--- config.mk ---
export PLATFORM = ihp-sg13g2
export DESIGN_NAME = memory_arbiter_flat
export DESIGN_NICKNAME = d
export VERILOG_FILES = /design/src/rtl/memory_arbiter_if.sv /design/src/rtl/memory_arbiter.sv /design/src/flat_wrapper.sv
export SDC_FILE = /design/constraint.sdc
export NUM_CORES = 1
export LEC_CHECK = 0
export CORE_AREA = 25 25 124 127
export DETAILED_ROUTE_END_ITERATION = 12
export DIE_AREA = 0 0 149 152
export DONT_BUFFER_PORTS = 1
export HOLD_SLACK_MARGIN = 0.08
export PLACE_DENSITY = 0.62
export SLEW_MARGIN = 30
export SYNTH_ARGS = -nofsm -noshare
export SYNTH_HDL_FRONTEND = slang
export SYNTH_SLANG_ARGS = --single-unit
--- constraint.sdc ---
create_clock -name CLK -period 1.5 [get_ports CLK]
set_input_delay 0.075 -clock CLK [delete_from_list [all_inputs] [get_ports CLK]]
set_output_delay 0.075 -clock CLK [all_outputs]
set_load 0.02 [all_outputs]
--- src/rtl/memory_arbiter_if.sv ---
// rtl/memory_arbiter_if.sv - core request ports and shared RAM port bundle for memory_arbiter
interface memory_arbiter_if #(
    parameter int CPUS   = 2,
    parameter int ADDR_W = 32
);
    logic [CPUS-1:0]             iREN;
    logic [CPUS-1:0]             dREN;
    logic [CPUS-1:0]             dWEN;
    logic [CPUS-1:0][ADDR_W-1:0] iaddr;
    logic [CPUS-1:0][ADDR_W-1:0] daddr;
    logic [CPUS-1:0][ADDR_W-1:0] dstore;
    logic [1:0]                  ramstate;
    logic [ADDR_W-1:0]           ramload;
    logic [CPUS-1:0]             iwait;
    logic [CPUS-1:0]             dwait;
    logic [CPUS-1:0][ADDR_W-1:0] iload;
    logic [CPUS-1:0][ADDR_W-1:0] dload;
    logic [ADDR_W-1:0]           ramaddr;
    logic [ADDR_W-1:0]           ramstore;
    logic                        ramREN;
    logic                        ramWEN;

    modport slave (
        input  iREN, dREN, dWEN, iaddr, daddr, dstore, ramstate, ramload,
        output iwait, dwait, iload, dload, ramaddr, ramstore, ramREN, ramWEN
    );

    modport master (
        output iREN, dREN, dWEN, iaddr, daddr, dstore, ramstate, ramload,
        input  iwait, dwait, iload, dload, ramaddr, ramstore, ramREN, ramWEN
    );
endinterface

--- src/rtl/memory_arbiter.sv ---
// rtl/memory_arbiter.sv - two-core RAM arbiter, round-robin grant FSM; MEMARB_STATS_EN adds grants_cnt
module memory_arbiter #(
    parameter int CPUS   = 2,
    parameter int ADDR_W = 32
) (
    input  logic                  CLK,
    input  logic                  nRST,
`ifdef MEMARB_STATS_EN
    output logic [CPUS-1:0][15:0] grants_cnt,
`endif
    memory_arbiter_if.slave       bus
);
    localparam logic [1:0] RAM_ACCESS = 2'b10;

    typedef enum logic {ST_IDLE, ST_GRANT} state_t;
    typedef enum logic {KIND_INSTR, KIND_DATA} kind_t;

    state_t state_q, state_d;
    kind_t  grant_kind_q, grant_kind_d;
    logic   grant_core_q, grant_core_d;
    logic   last_core_q, last_core_d;
    logic   pick_core;

    logic [CPUS-1:0] data_req;
    logic [CPUS-1:0] any_req;
    logic            withdrawn;

    assign data_req = bus.dREN | bus.dWEN;
    assign any_req  = data_req | bus.iREN;

    // The granted core dropped the enable of the kind it was granted for
    assign withdrawn = (grant_kind_q == KIND_DATA) ? ~data_req[grant_core_q]
                                                   : ~bus.iREN[grant_core_q];

    assign bus.iload = {CPUS{bus.ramload}};
    assign bus.dload = {CPUS{bus.ramload}};

    // Arbitrate in IDLE, drive the RAM port from the registered grant in GRANT
    always_comb begin
        state_d      = state_q;
        grant_core_d = grant_core_q;
        grant_kind_d = grant_kind_q;
        last_core_d  = last_core_q;
        pick_core    = 1'b0;
        bus.ramaddr  = '0;
        bus.ramstore = '0;
        bus.ramREN   = 1'b0;
        bus.ramWEN   = 1'b0;
        bus.iwait    = '1;
        bus.dwait    = '1;
        case (state_q)
            ST_IDLE: begin
                if (|any_req) begin
                    if (&any_req) begin
                        pick_core = ~last_core_q;
                    end else begin
                        pick_core = any_req[1];
                    end
                    grant_core_d = pick_core;
                    grant_kind_d = data_req[pick_core] ? KIND_DATA : KIND_INSTR;
                    state_d      = ST_GRANT;
                end
            end
            ST_GRANT: begin
                if (grant_kind_q == KIND_DATA) begin
                    bus.ramaddr  = bus.daddr[grant_core_q];
                    bus.ramstore = bus.dstore[grant_core_q];
                    bus.ramWEN   = bus.dWEN[grant_core_q];
                    bus.ramREN   = bus.dREN[grant_core_q] & ~bus.dWEN[grant_core_q];
                end else begin
                    bus.ramaddr  = bus.iaddr[grant_core_q];
                    bus.ramREN   = ~withdrawn;
                end
                if (withdrawn) begin
                    state_d = ST_IDLE;
                end else if (bus.ramstate == RAM_ACCESS) begin
                    if (grant_kind_q == KIND_DATA) begin
                        bus.dwait[grant_core_q] = 1'b0;
                    end else begin
                        bus.iwait[grant_core_q] = 1'b0;
                    end
                    state_d     = ST_IDLE;
                    last_core_d = grant_core_q;
                end
            end
            default: state_d = ST_IDLE;
        endcase
    end

    // State and grant registers; last_core resets to 1 so core 0 wins the first tie
    always_ff @(posedge CLK) begin
        if (!nRST) begin
            state_q      <= ST_IDLE;
            grant_core_q <= 1'b0;
            grant_kind_q <= KIND_INSTR;
            last_core_q  <= 1'b1;
        end else begin
            state_q      <= state_d;
            grant_core_q <= grant_core_d;
            grant_kind_q <= grant_kind_d;
            last_core_q  <= last_core_d;
        end
    end

`ifdef MEMARB_STATS_EN
    logic                  xfer_done;
    logic [CPUS-1:0][15:0] grants_cnt_q, grants_cnt_d;

    assign xfer_done  = (state_q == ST_GRANT) && !withdrawn && (bus.ramstate == RAM_ACCESS);
    assign grants_cnt = grants_cnt_q;

    // Count completed transfers per core, wrapping at 16 bits
    always_comb begin
        grants_cnt_d = grants_cnt_q;
        if (xfer_done) begin
            grants_cnt_d[grant_core_q] = grants_cnt_q[grant_core_q] + 16'd1;
        end
    end

    // Completion counter registers
    always_ff @(posedge CLK) begin
        if (!nRST) begin
            grants_cnt_q <= '0;
        end else begin
            grants_cnt_q <= grants_cnt_d;
        end
    end
`endif
endmodule

--- src/flat_wrapper.sv ---
// flat-port wrapper written by rule: the top's interface ports become plain ports
module memory_arbiter_flat 
#(
    parameter int CPUS   = 2,
    parameter int ADDR_W = 32
)
  (CLK, nRST, bus_iREN, bus_dREN, bus_dWEN, bus_iaddr, bus_daddr, bus_dstore, bus_ramstate, bus_ramload, bus_iwait, bus_dwait, bus_iload, bus_dload, bus_ramaddr, bus_ramstore, bus_ramREN, bus_ramWEN);
  memory_arbiter_if #(.CPUS(CPUS), .ADDR_W(ADDR_W)) bus_i ();
  input  logic CLK;
  input  logic nRST;
  input wire logic [$bits(bus_i.iREN)-1:0] bus_iREN;
  input wire logic [$bits(bus_i.dREN)-1:0] bus_dREN;
  input wire logic [$bits(bus_i.dWEN)-1:0] bus_dWEN;
  input wire logic [$bits(bus_i.iaddr)-1:0] bus_iaddr;
  input wire logic [$bits(bus_i.daddr)-1:0] bus_daddr;
  input wire logic [$bits(bus_i.dstore)-1:0] bus_dstore;
  input wire logic [$bits(bus_i.ramstate)-1:0] bus_ramstate;
  input wire logic [$bits(bus_i.ramload)-1:0] bus_ramload;
  output wire logic [$bits(bus_i.iwait)-1:0] bus_iwait;
  output wire logic [$bits(bus_i.dwait)-1:0] bus_dwait;
  output wire logic [$bits(bus_i.iload)-1:0] bus_iload;
  output wire logic [$bits(bus_i.dload)-1:0] bus_dload;
  output wire logic [$bits(bus_i.ramaddr)-1:0] bus_ramaddr;
  output wire logic [$bits(bus_i.ramstore)-1:0] bus_ramstore;
  output wire logic [$bits(bus_i.ramREN)-1:0] bus_ramREN;
  output wire logic [$bits(bus_i.ramWEN)-1:0] bus_ramWEN;
  assign bus_i.iREN = bus_iREN;
  assign bus_i.dREN = bus_dREN;
  assign bus_i.dWEN = bus_dWEN;
  assign bus_i.iaddr = bus_iaddr;
  assign bus_i.daddr = bus_daddr;
  assign bus_i.dstore = bus_dstore;
  assign bus_i.ramstate = bus_ramstate;
  assign bus_i.ramload = bus_ramload;
  assign bus_iwait = bus_i.iwait;
  assign bus_dwait = bus_i.dwait;
  assign bus_iload = bus_i.iload;
  assign bus_dload = bus_i.dload;
  assign bus_ramaddr = bus_i.ramaddr;
  assign bus_ramstore = bus_i.ramstore;
  assign bus_ramREN = bus_i.ramREN;
  assign bus_ramWEN = bus_i.ramWEN;
  memory_arbiter #(.CPUS(CPUS), .ADDR_W(ADDR_W)) u_core (.CLK(CLK), .nRST(nRST), .bus(bus_i));
endmodule
### After elaboration in Yosys (flattened, before gate mapping)

Index checks and enable logic that the tools add are counted.

| word-level totals | value |
|---|---|
| register bits after elaboration | 4 |
| logic and storage cells | 66 |

| cells by class | value |
|---|---|
| $lt $le $gt $ge | 3 |
| equal/unequal tests | 1 |
| muxes and demuxes | 43 |
| bitwise operators | 10 |
| reductions and logical operators | 5 |

Operators with widths:

| operator | count |
|---|---|
| $mux 32 | 10 |
| $mux 1 | 23 |
| $mux 2 | 8 |
| $not 1->1 | 6 |
| $lt 1x2->1 const B | 2 |
| $or 2x2->2 | 2 |
| $reduce_and 2->1 | 2 |
| $reduce_and 3->1 | 1 |
| $eq 2x2->1 const B | 1 |
| $not 2->2 | 1 |
| $pmux 1 s2 | 1 |
| $reduce_or 2->1 | 1 |
| $and 1x1->1 | 1 |
| $demux 1 s1 | 1 |
| $ge 1x1->1 const B | 1 |
| $logic_and 1x1->1 | 1 |

### Depth between registers and ports, before layout

Gate-level depths: netlist (run 1).

| depth | value |
|---|---|
| word-level depth | 9 |
| gate-level depth with buffers | 5 |
| gate-level depth less buffers | 4 |

### Worst setup path after synthesis (run 1)

No wires, ideal clock.

| timing | value |
|---|---|
| kind | register to output |
| from | register u_core.grant_core_q |
| to | output bus_dwait[1] |
| arrival time | 0.751 ns |
| data required time | 1.425 ns |
| path slack | 0.674 ns |
| cell stages (with the launch flop) | 5 |
| cells stage by stage | dfrbpq_1 -> buf_8 -> buf_4 -> buf_2 -> nand4_1 |

| between the ends | value |
|---|---|
| longest elaborated chain between the ends | 9 |

RTL lines:

| item | line | source |
|---|---|---|
| start, declared | memory_arbiter.sv:20 | `logic grant_core_q, grant_core_d;` |
| start signal, assigned | memory_arbiter.sv:99 | `grant_core_q <= grant_core_d;` |
| $lt 1x2->1 (not written as such) / $ge 1x1->1 (equally long branches) | memory_arbiter.sv:78 | `bus.dwait[grant_core_q] = 1'b0;` |
| $logic_and 1x1->1 (not written as such) | memory_arbiter.sv:78 |  |
| $mux 1 (not written as such) | memory_arbiter.sv:78 |  |
| $demux 1 s1 | memory_arbiter.sv:78 |  |
| $not 2->2 (no source line) | - |  |
| $mux 2 | memory_arbiter.sv:77 | `if (grant_kind_q == KIND_DATA) begin` |
| $mux 2 | memory_arbiter.sv:76 | `end else if (bus.ramstate == RAM_ACCESS) begin` |
| $mux 2 (*) | memory_arbiter.sv:74 | `if (withdrawn) begin` |
| $mux 2 (*) | memory_arbiter.sv:51 | `case (state_q)` |
| end, declared | flat_wrapper.sv:20 | `output wire logic [$bits(bus_i.dwait)-1:0] bus_dwait;` |

Every way passes the cells marked *; elsewhere a longest branch is shown, timed or not. The select of a mux whose other input is x is not followed.

### Worst setup path after layout (run 1)

| timing | value |
|---|---|
| from | register u_core.grant_core_q |
| to | output bus_ramstore[29] |

| between the ends | value |
|---|---|
| longest elaborated chain between the ends | 4 |

RTL lines:

| item | line | source |
|---|---|---|
| $mux 32 (not written as such) (2 in series) | memory_arbiter.sv:67 | `bus.ramstore = bus.dstore[grant_core_q];` |
| $mux 32 | memory_arbiter.sv:65 | `if (grant_kind_q == KIND_DATA) begin` |
| $mux 32 | memory_arbiter.sv:51 |  |
| end, declared | flat_wrapper.sv:24 | `output wire logic [$bits(bus_i.ramstore)-1:0] bus_ramstore;` |

No other way between the ends. The select of a mux whose other input is x is not followed.

==> results of run 1 <==
sequential cells by signal, indices dropped and copies added, names as in the netlist:
register / count
u_core.grant_core_q: 1
u_core.last_core_q: 1
u_core.state_q: 1
u_core.grant_kind_q: 1
cells in the mapped netlist:
master / n
nand2_1: 37
nor4_1: 1
nand2b_1: 34
buf_4: 2
inv_1: 4
nand3_1: 2
nor3_1: 3
buf_8: 4
nor2b_1: 3
nor2_1: 5
buf_1: 137
a21o_1: 1
nand4_1: 3
o21ai_1: 4
dfrbpq_1: 4
nand3b_1: 1
a21oi_1: 39
mux2_1: 1
buf_2: 8
nand2_2: 1
or3_2: 1
mux4_1: 32
tiehi: 1
nor2b_2: 1
and2_1: 35
a22oi_1: 1
worst paths after layout:
check	to	slack, ps	from
worst min register to register	u_core.last_core_q$_SDFFE_PN1P_	430	u_core.last_core_q$_SDFFE_PN1P_
worst max-delay path	bus_ramstore[29]	210	u_core.grant_core_q$_SDFFE_PN0P_
worst min-delay path	u_core.grant_kind_q$_SDFFE_PN0P_	80	bus_iREN[1]
worst max register to register	u_core.last_core_q$_SDFFE_PN1P_	410	u_core.grant_core_q$_SDFFE_PN0P_
through the flow:
stage | cells | power, µW | utilization | hold WS, ps
after floorplan | 368 | 690.9 | - | 177.9
after detailed placement | 268 | 582.9 | 0.3520 | 150.2
after CTS | 272 | 690.5 | 0.3582 | 81.64
after global placement | 268 | 578.0 | 0.3520 | 150.2
final | 272 | 685.0 | 0.3582 | 80.88
after global routing | 272 | 729.1 | 0.3582 | 90.40
cell type report:
cell class,instances,area (µm²)
Fill cell,643,6207
Multi-Input combinational cell,205,2749
Timing Repair Buffer,52,424.6
Sequential cell,4,196.0
Clock buffer,3,43.55
Tie cell,4,29.03
Inverter,4,21.77
cells by family after synthesis:
| logic type | Yosys count | share of synthesized area |
|---|---|---|
| buffers and inverters | 155 | 0.2911 |
| flip-flops | 4 | 0.04706 |
| AO/OA/AOI/OAI | 45 | 0.09934 |
| AND/OR/NAND/NOR | 127 | 0.2636 |
| multiplexers | 33 | 0.2972 |
| other | 1 | 0.001743 |
layer usage:
| layer | wire, µm | global-route usage | vias up |
|---|---|---|---|
| Metal2 | 7982 | 0.1979 | 998 |
| Metal1 | - | - | 948 |
| Metal5 | 0 | 0 | - |
| Metal4 | 117 | 0.001783 | 0 |
| Metal3 | 7557 | 0.1464 | 29 |
critical path: cells and delay by family (launching register included):
kind | cells | cell delay (ps)
AND/OR/NAND/NOR | 1 | 80
AO/OA/AOI/OAI | 1 | 100
buffers and inverters | 4 | 650
flip-flops | 1 | 230
power by group:
| part | internal, µW | switching (µW) | total [µW] |
|---|---|---|---|
| Sequential | 149 | 7.76 | 157 |
| Combinational | 202 | 224 | 425 |
| Clock | 72.5 | 29.6 | 103 |
| Total | 424 | 261 | 685 |
==> metrics.md, run 1 <==
| Metric | Value |
|---|---|
| Status | complete, no violations |
| Startpoint class of the critical path | flip-flop |
| Vias in the first global route | 2058 |
| Grt ovf | 0 |
| Worst VDD drop | between 2 and 3 mV |
| CP max stage delay | approximately 230 ps |
| Setup ws final | around 210 ps |
| Drt via density | 7.261 |
| Crit-path cells | buf_1 -> buf_1 -> buf_1 -> nand2_1 -> a21oi_1 -> buf_2 |
| Final Wtd Congestion | 0.6667 |
| Post-Syn Instances | 365 |
| Crit Path Class | flip-flop to output pin |
| CTS resizes | 0 |
| Number of max-cap violations | 0 |
| Core area | between 9000 and 10000 µm² |
| Total wire length | 15660 µm |
| Final Instance Area | approximately 3500 µm² |
| Sequential share of the synthesized area | 0.04706 |
| Worst slew margin relative to its limit | 0.8539 |
| Top cells by area, synth | mux4_1 29%, buf_1 24%, a21oi_1 8.5% |
| Worst-Skew Late Latency | 160 ps |
| Port bufs | 0 |
| Clk_skew | roughly 3.5 ps |
| FF+latch count, synth | 4 |
| Number of setup buffers added after CTS | 0 |
| Maximum fanout along the worst path | 8 |
| Total global routing track utilization | 0.08536 |
| TAP cells | 0 |
| RSZ-0062 raised after global routing | false |
| Mapped Avg Cell Area | around 11 µm² |
| Final setup violation count | 0 |
| Highest clock rate | between 0.7 and 0.8 GHz |
| Area delta synth->final | -16.82% |
| Final min period | ~1300 ps |
| Pins over their fanout limit | 0 |
| Worst-margin pin slew | approximately 370 ps |
| Hold depth | 3 |
| WP data arrival | approximately 1200 ps |
| Global-route wire length before repair | about 20000 µm |
| Fin nets | ~510 |
| Vias | just under 2000 |
| Cell area after synthesis | roughly 4200 µm² |
| Residual DRC | 0 |
| DP Wirelength | 14610 µm |
| Die width | between 100 and 150 µm |
| Period utilization | 0.8625 |
| Worst min path class | primary input to flip-flop |
| Most used cell, CP | buf_1 |
| CTS tree | done |
| Antenna cells | 0 |
| Hold_buf cts | 1 |
| Synth top area share | 0.2928 |
| First-iteration detailed-routing DRC count | 120 |
| Pwr dens | 197.8 nW/µm² |
| Fraction of layout cells with a size suffix above 1 | 0.08824 |
| DP Worst Slack | between 300 and 400 ps |
| Final Hold Viols | 0 |
| Io pins | 432 |
| CP max-delay cell | dfrbpq_1 |
| Starting Density | 0.4306 |
| Root buffer cell | buf_4 |
| Required time of the critical path | about 1400 ps |
| # H-tree levels | 1 |
| Die area | 22650 µm² |
| Chip height | about 150 µm |
| DR pass1 iterations | 4 |
| Final ANT Viol Nets | 0 |
| Most frequent cells in the layout | 39 x a21oi_1, 37 x nand2_1, 35 x and2_1 |
| LEAKAGE | between 0.4 and 0.5 µW |
| Kind of end point of the critical path | output pin |
| Worst Reg-to-Reg Cells | 5 |
| Library cells used by synthesis | 26 |
| Worst-path clk slew | around 30 ps |
| Setup TNS | 0 ps |
| Slew Viols, Final | 0 |
| DR WL/cell | roughly 58 µm |
| Largest net degree at the start of global routing | 9 |
| Total CTS buffers | 3 |
| Yosys synthesis warning count | 1 |
| Rows | 26 |
| Commonest non-fill, non-tap cell in the layout | a21oi_1 |
| Clock buffer depth | 2 |
| Initial antenna violation count | 0 |
| Clk sink count | 4 |
| Synth area leader | mux4_1 |
| Post-DP Area | ~3400 µm² |
Note: power is estimated with default switching activity, not from simulation.
==> run 2: changes to the inputs <==
--- a/config.mk
+++ b/config.mk
@@ -9,6 +9,7 @@
 export DETAILED_ROUTE_END_ITERATION = 12
 export DIE_AREA = 0 0 149 152
 export DONT_BUFFER_PORTS = 1
+export GPL_TIMING_DRIVEN = 0
 export HOLD_SLACK_MARGIN = 0.08
 export PLACE_DENSITY = 0.62
 export SLEW_MARGIN = 30
==> metrics.md, run 2 (same netlist as run 1, synthesis figures left out) <==
| Metric | Value |
|---|---|
| Worst reg2reg path endpoint | u_core.last_core_q$_SDFFE_PN1P_ |
| Chip height | about 150 µm |
| Logic pwr share | 0.724 |
| Crit Path Class | flip-flop to output pin |
| Worst min path class | primary input to flip-flop |
| RSZ-0062 raised after global routing | false |
| Status | complete, no violations |
| Hold depth | 3 |
| Most frequent cells in the layout | 151 x buf_1, 37 x nand2_1, 35 x and2_1 |
| Largest net degree at the start of global routing | 9 |
| # H-tree levels | 1 |
| Final min period | ~1400 ps |
| Worst-margin pin slew | approximately 360 ps |
| WP data arrival | between 1000 and 1500 ps |
| Crit-path cells | buf_4 -> buf_2 -> buf_2 -> buf_1 -> mux4_1 -> and2_1 |
| Worst-Skew Late Latency | roughly 150 ps |
| Required time of the critical path | between 1000 and 1500 ps |
| First-iteration detailed-routing DRC count | around 110 |
| CP max-delay cell | buf_1 |
| R2R setup slack | between 400 and 500 ps |
| Clk sink count | 4 |
| DR WL/cell | between 50 and 60 µm |
| Fin nets | around 630 |
| Slew Viols, Final | 0 |
| Most used cell, CP | buf_2 |
| Clk_skew | around 1.3 ps |
| Core area | 9671 µm² |
| Internal | 491.2 µW |
| Min-delay src | bus_iREN[0] |
| Worst-path clk slew | 30 ps |
| Fraction of layout cells with a size suffix above 1 | 0.1136 |
| Number of max-cap violations | 0 |
| Drt via density | ~6.2 |
| Post-DP Area | about 4400 µm² |
| DP Wirelength | between 20000 and 25000 µm |
| Final ANT Viol Nets | 0 |
| Final setup violation count | 0 |
| Worst VDD drop | roughly 1.9 mV |
| Io pins | 432 |
| Pwr dens | 204.5 nW/µm² |
| Grt ovf | 0 |
| Clock buffer depth | 2 |
| LEAKAGE | around 0.34 µW |
| Final Instance Area | approximately 4500 µm² |
| Starting Density | 0.4306 |
| Highest clock rate | slightly above 0.7 GHz |
| Worst Reg-to-Reg Cells | 6 |
| TAP cells | 0 |
| CTS tree | done |
| Sw Share | 0.4703 |
| Vias in the first global route | about 2600 |
| Total global routing track utilization | 0.1211 |
| Dpl cells | 391 |
| Final non-filler cell total | 396 |
| DR pass1 iterations | 4 |
| Total CTS buffers | 3 |
| Root buffer cell | buf_4 |
| Antenna cells | 0 |
| Die width | between 100 and 150 µm |
| Sequential power share | 0.166 |
| Pins over their fanout limit | 0 |
| Commonest non-fill, non-tap cell in the layout | buf_1 |
| Die area | about 23000 µm² |
| Global-route wire length before repair | ~28000 µm |
| Worst r2r src | u_core.grant_core_q$_SDFFE_PN0P_ |
| Vias | 2442 |
| Clock share of power | 0.109 |
| P_sw | 436.4 µW |
| Kind of end point of the critical path | output pin |
| Worst slew margin relative to its limit | 0.8574 |
| Rows | 26 |
| End point of the worst hold path | u_core.grant_kind_q$_SDFFE_PN0P_ |
| Maximum fanout along the worst path | 8 |
| Startpoint class of the critical path | flip-flop |
| CP max stage delay | roughly 230 ps |
| Final Hold Viols | 0 |
| Port bufs | 0 |
| Residual DRC | 0 |
| Total wire length | between 20000 and 25000 µm |
| Initial antenna violation count | 0 |
| Area delta synth->final | 8.976% |
| Period utilization | 0.9413 |
| Final Wtd Congestion | approximately 0.69 |
## run 2: what timing repair did
item,CTS,global route
setup buffers,0,0
pin swaps,1,1
resized for setup,15,11
hold endpoints to repair,3,0
setup endpoints to repair,44,22
hold buffers,2,0
## run 2: cell type report
type                            count  area [µm²]
Buffer                            151        1190
Clock buffer                        3       43.55
Fill cell                         620        5133
Inverter                            4       21.77
Multi-Input combinational cell    205        2836
Sequential cell                     4       196.0
Tie cell                            4       29.03
Timing Repair Buffer               25       221.4
## run 2: how the worst max path moves through the flow
stage | startpoint | to | slack [ps] | depth (start not counted)
floorplan | u_core.grant_core_q$_SDFFE_PN0P_ | bus_dwait[1] | 670 | 4
global placement | u_core.grant_kind_q$_SDFFE_PN0P_ | bus_ramstore[30] | 490 | 4
detailed placement | u_core.grant_core_q$_SDFFE_PN0P_ | bus_ramstore[20] | -80 | 8
CTS | u_core.grant_core_q$_SDFFE_PN0P_ | bus_ramstore[21] | 0.6 | 8
global route | u_core.grant_kind_q$_SDFFE_PN0P_ | bus_ramaddr[10] | 10 | 6
finish | u_core.grant_kind_q$_SDFFE_PN0P_ | bus_ramaddr[6] | 90 | 6
## run 2: worst max-delay path: cells and delay by family, from the launching register on
kind                   cells  cell delay [ps]
muxes                      1              190
and+or+nand+nor            1              150
buffers and inverters      4              620
DFF                        1              210
## run 2: per-stage QoR
step	TNS (ps)	power, µW	util	setup WS (ps)	hold slack [ps]
final	0	928.0	0.4692	87.98	84.90
after global routing	0	981.8	0.4692	9.954	90.64
after detailed placement	-803.7	816.0	0.4501	-82.48	197.5
after floorplan	0	690.9	-	674.2	177.9
after global placement	0	790.3	0.4328	493.5	198.2
after CTS	0	930.7	0.4645	0.5925	83.88
## run 2: metal layers
metal | up-vias | global-route usage | routed length, µm
Metal3 | 47 | 0.1967 | 10090
Metal4 | 0 | 0.003368 | 345
Metal1 | 1194 | - | -
Metal5 | - | 0 | 0
Metal2 | 1201 | 0.2940 | 11540
## run 2: power by group through the flow
stage	registers (µW)	logic, µW	clock network, µW
2_1_floorplan	154	537	0
3_3_place_gp	155	635	0
3_5_place_dp	155	661	0
4_1_cts	154	671	106
5_1_grt	155	715	111
6_report	154	672	101
==> run 3: changes to the inputs <==
--- a/config.mk
+++ b/config.mk
@@ -5,13 +5,13 @@
 export SDC_FILE = /design/constraint.sdc
 export NUM_CORES = 1
 export LEC_CHECK = 0
-export CORE_AREA = 25 25 124 127
+export CORE_AREA = 25 25 122 125
 export DETAILED_ROUTE_END_ITERATION = 12
-export DIE_AREA = 0 0 149 152
+export DIE_AREA = 0 0 147 150
 export DONT_BUFFER_PORTS = 1
 export GPL_TIMING_DRIVEN = 0
 export HOLD_SLACK_MARGIN = 0.08
-export PLACE_DENSITY = 0.62
+export PLACE_DENSITY = 0.66
 export SLEW_MARGIN = 30
 export SYNTH_ARGS = -nofsm -noshare
 export SYNTH_HDL_FRONTEND = slang
==> constraint.sdc (replaced) <==
create_clock -name CLK -period 1.15 [get_ports CLK]
set_input_delay 0.0575 -clock CLK [delete_from_list [all_inputs] [get_ports CLK]]
set_output_delay 0.0575 -clock CLK [all_outputs]
set_load 0.02 [all_outputs]
==> metrics.md, run 3 (same netlist as run 1, synthesis figures left out) <==
| Metric | Value |
|---|---|
| Number of max-cap violations | 0 |
| Maximum fanout along the worst path | 8 |
| Total wire length | 23250 µm |
| Total CTS buffers | 3 |
| Vias | ~2600 |
| Core Util, Final | 0.5402 |
| Worst slew margin relative to its limit | 0.8620 |
| Worst VDD drop | approximately 4.9 mV |
| DR pass1 iterations | 4 |
| Fin nets | between 600 and 700 |
| Kind of end point of the critical path | output pin |
| Drt via density | between 6 and 7 |
| LEAKAGE | 0.3125 µW |
| WP data arrival | 1050 ps |
| Final Hold Viols | 0 |
| Total global routing track utilization | 0.1304 |
| CP max stage delay | between 200 and 250 ps |
| First-iteration detailed-routing DRC count | about 190 |
| Status | complete, no violations |
| Global-route wire length before repair | 28810 µm |
| Final min period | 1109 ps |
| Worst Setup SP | u_core.grant_core_q$_SDFFE_PN0P_ |
| Worst-path clk slew | around 30 ps |
| Worst-Skew Late Latency | 150 ps |
| Starting Density | 0.4392 |
| Grt ovf | 0 |
| Largest net degree at the start of global routing | 9 |
| Worst min path class | primary input to flip-flop |
| Slew Viols, Final | 0 |
| CTS tree | done |
| DP Wirelength | 21040 µm |
| Min-delay src | bus_dREN[0] |
| Vias in the first global route | 2533 |
| Clk_skew | about 0.27 ps |
| Die area | roughly 22000 µm² |
| # H-tree levels | 1 |
| Clock buffer depth | 2 |
| DR WL/cell | ~58 µm |
| Final ANT Viol Nets | 0 |
| Cell family with most CP delay | buffers and inverters |
| Most used cell, CP | buf_16 |
| Residual DRC | 0 |
| Commonest non-fill, non-tap cell in the layout | buf_1 |
| Most frequent cells in the layout | 139 x buf_1, 34 x nand2b_1, 33 x nand2_1, 33 x a21oi_2, 32 x mux4_1 |
| Core area | roughly 9500 µm² |
| Clk sink count | 4 |
| Worst-margin pin slew | 346.0 ps |
| Crit Path Class | flip-flop to output pin |
| Worst hold slack | ~120 ps |
| Die width | around 150 µm |
| Pwr dens | approximately 260 nW/µm² |
| Initial antenna violation count | 0 |
| Antenna cells | 0 |
| Area delta synth->final | 23.01% |
| Chip height | around 150 µm |
| Port bufs | 0 |
| Final setup violation count | 0 |
| Io pins | 432 |
| Highest clock rate | about 0.9 GHz |
| Crit-path cells | buf_8 -> buf_16 -> buf_16 -> buf_16 -> buf_16 -> buf_16 -> nor2_2 -> nand3_1 |
| Final Wtd Congestion | 0.7223 |
| Root buffer cell | buf_4 |
| Rows | 26 |
| CP Buf/Inv Count | 6 |
| TAP cells | 0 |
| Pins over their fanout limit | 0 |
| RSZ-0062 raised after global routing | true |
| Startpoint class of the critical path | flip-flop |
| Fraction of layout cells with a size suffix above 1 | 0.2375 |
| Required time of the critical path | about 1100 ps |
| CP max-delay cell | nand3_1 |
| Worst r2r src | u_core.state_q$_SDFF_PN0_ |
| Period utilization | 0.9647 |
[run 3: cell count changes in the layout (fill, tap and decap cells not counted), moves of 10 or more]
cell,delta
and2_2,+11
and2_1,-11
a21oi_1,-17
buf_8,+10
a21oi_2,+17
buf_1,-12
[run 3: final timing paths]
check	endpoint	slack [ps]	cells after the start
max reg2reg	u_core.grant_kind_q$_SDFFE_PN0P_	110	5
max	bus_dwait[0]	40	8
min	u_core.grant_core_q$_SDFFE_PN0P_	120	3
min reg2reg	u_core.last_core_q$_SDFFE_PN1P_	440	3
[run 3: where the power goes]
part	total, µW	internal (µW)	switching, µW
Sequential	206	197	9.14
Clock	132	94.6	36.9
Combinational	991	433	558
[run 3: area by class of cell]
| class | count | area [µm²] |
|---|---|---|
| timing repair buffer | 30 | 595.1 |
| buffer | 150 | 1266 |
| inverter | 4 | 21.77 |
| clock buffer | 3 | 43.55 |
| sequential | 4 | 199.6 |
| tie | 4 | 29.03 |
| multi-input combinational | 205 | 2967 |
| fill | 545 | 4360 |
[run 3: per-stage QoR]
step | power, µW | cells | instance area, µm² | TNS [ps] | setup WS (ps)
finish | 1329 | 400 | 5122 | 0 | 40.59
global route | 1394 | 400 | 5122 | -6.741 | -4.634
CTS | 1285 | 398 | 4903 | 0 | 5.185
detailed placement | 1064 | 391 | 4353 | -17770 | -360.5
global placement | 1031 | 368 | 4186 | 0 | 178.0
floorplan | 901.2 | 368 | 4186 | 0 | 328.8
[run 3: what timing repair did]
action,CTS,global route
resized for setup,93,22
setup buffers,1,3
endpoints found under the hold margin,4,0
pin swaps,5,6
hold buffers,3,0
setup endpoints to repair,68,49
[run 3: worst register-to-register path: stages, from the launching register on]
cell and delay [ps]:
dfrbpq_2 210, nor4_1 160, a21oi_1 100, o21ai_1 40, dlygate4sd3_1 380, a21oi_1 30
[run 3: routing by layer]
metal,routed length [µm],part of all wire,vias up,global-route usage
Metal5,3,0.00013,-,0
Metal2,11360,0.49,1310,0.3034
Metal4,400,0.017,2,0.002776
Metal1,-,-,1211,-
Metal3,11480,0.49,90,0.2247
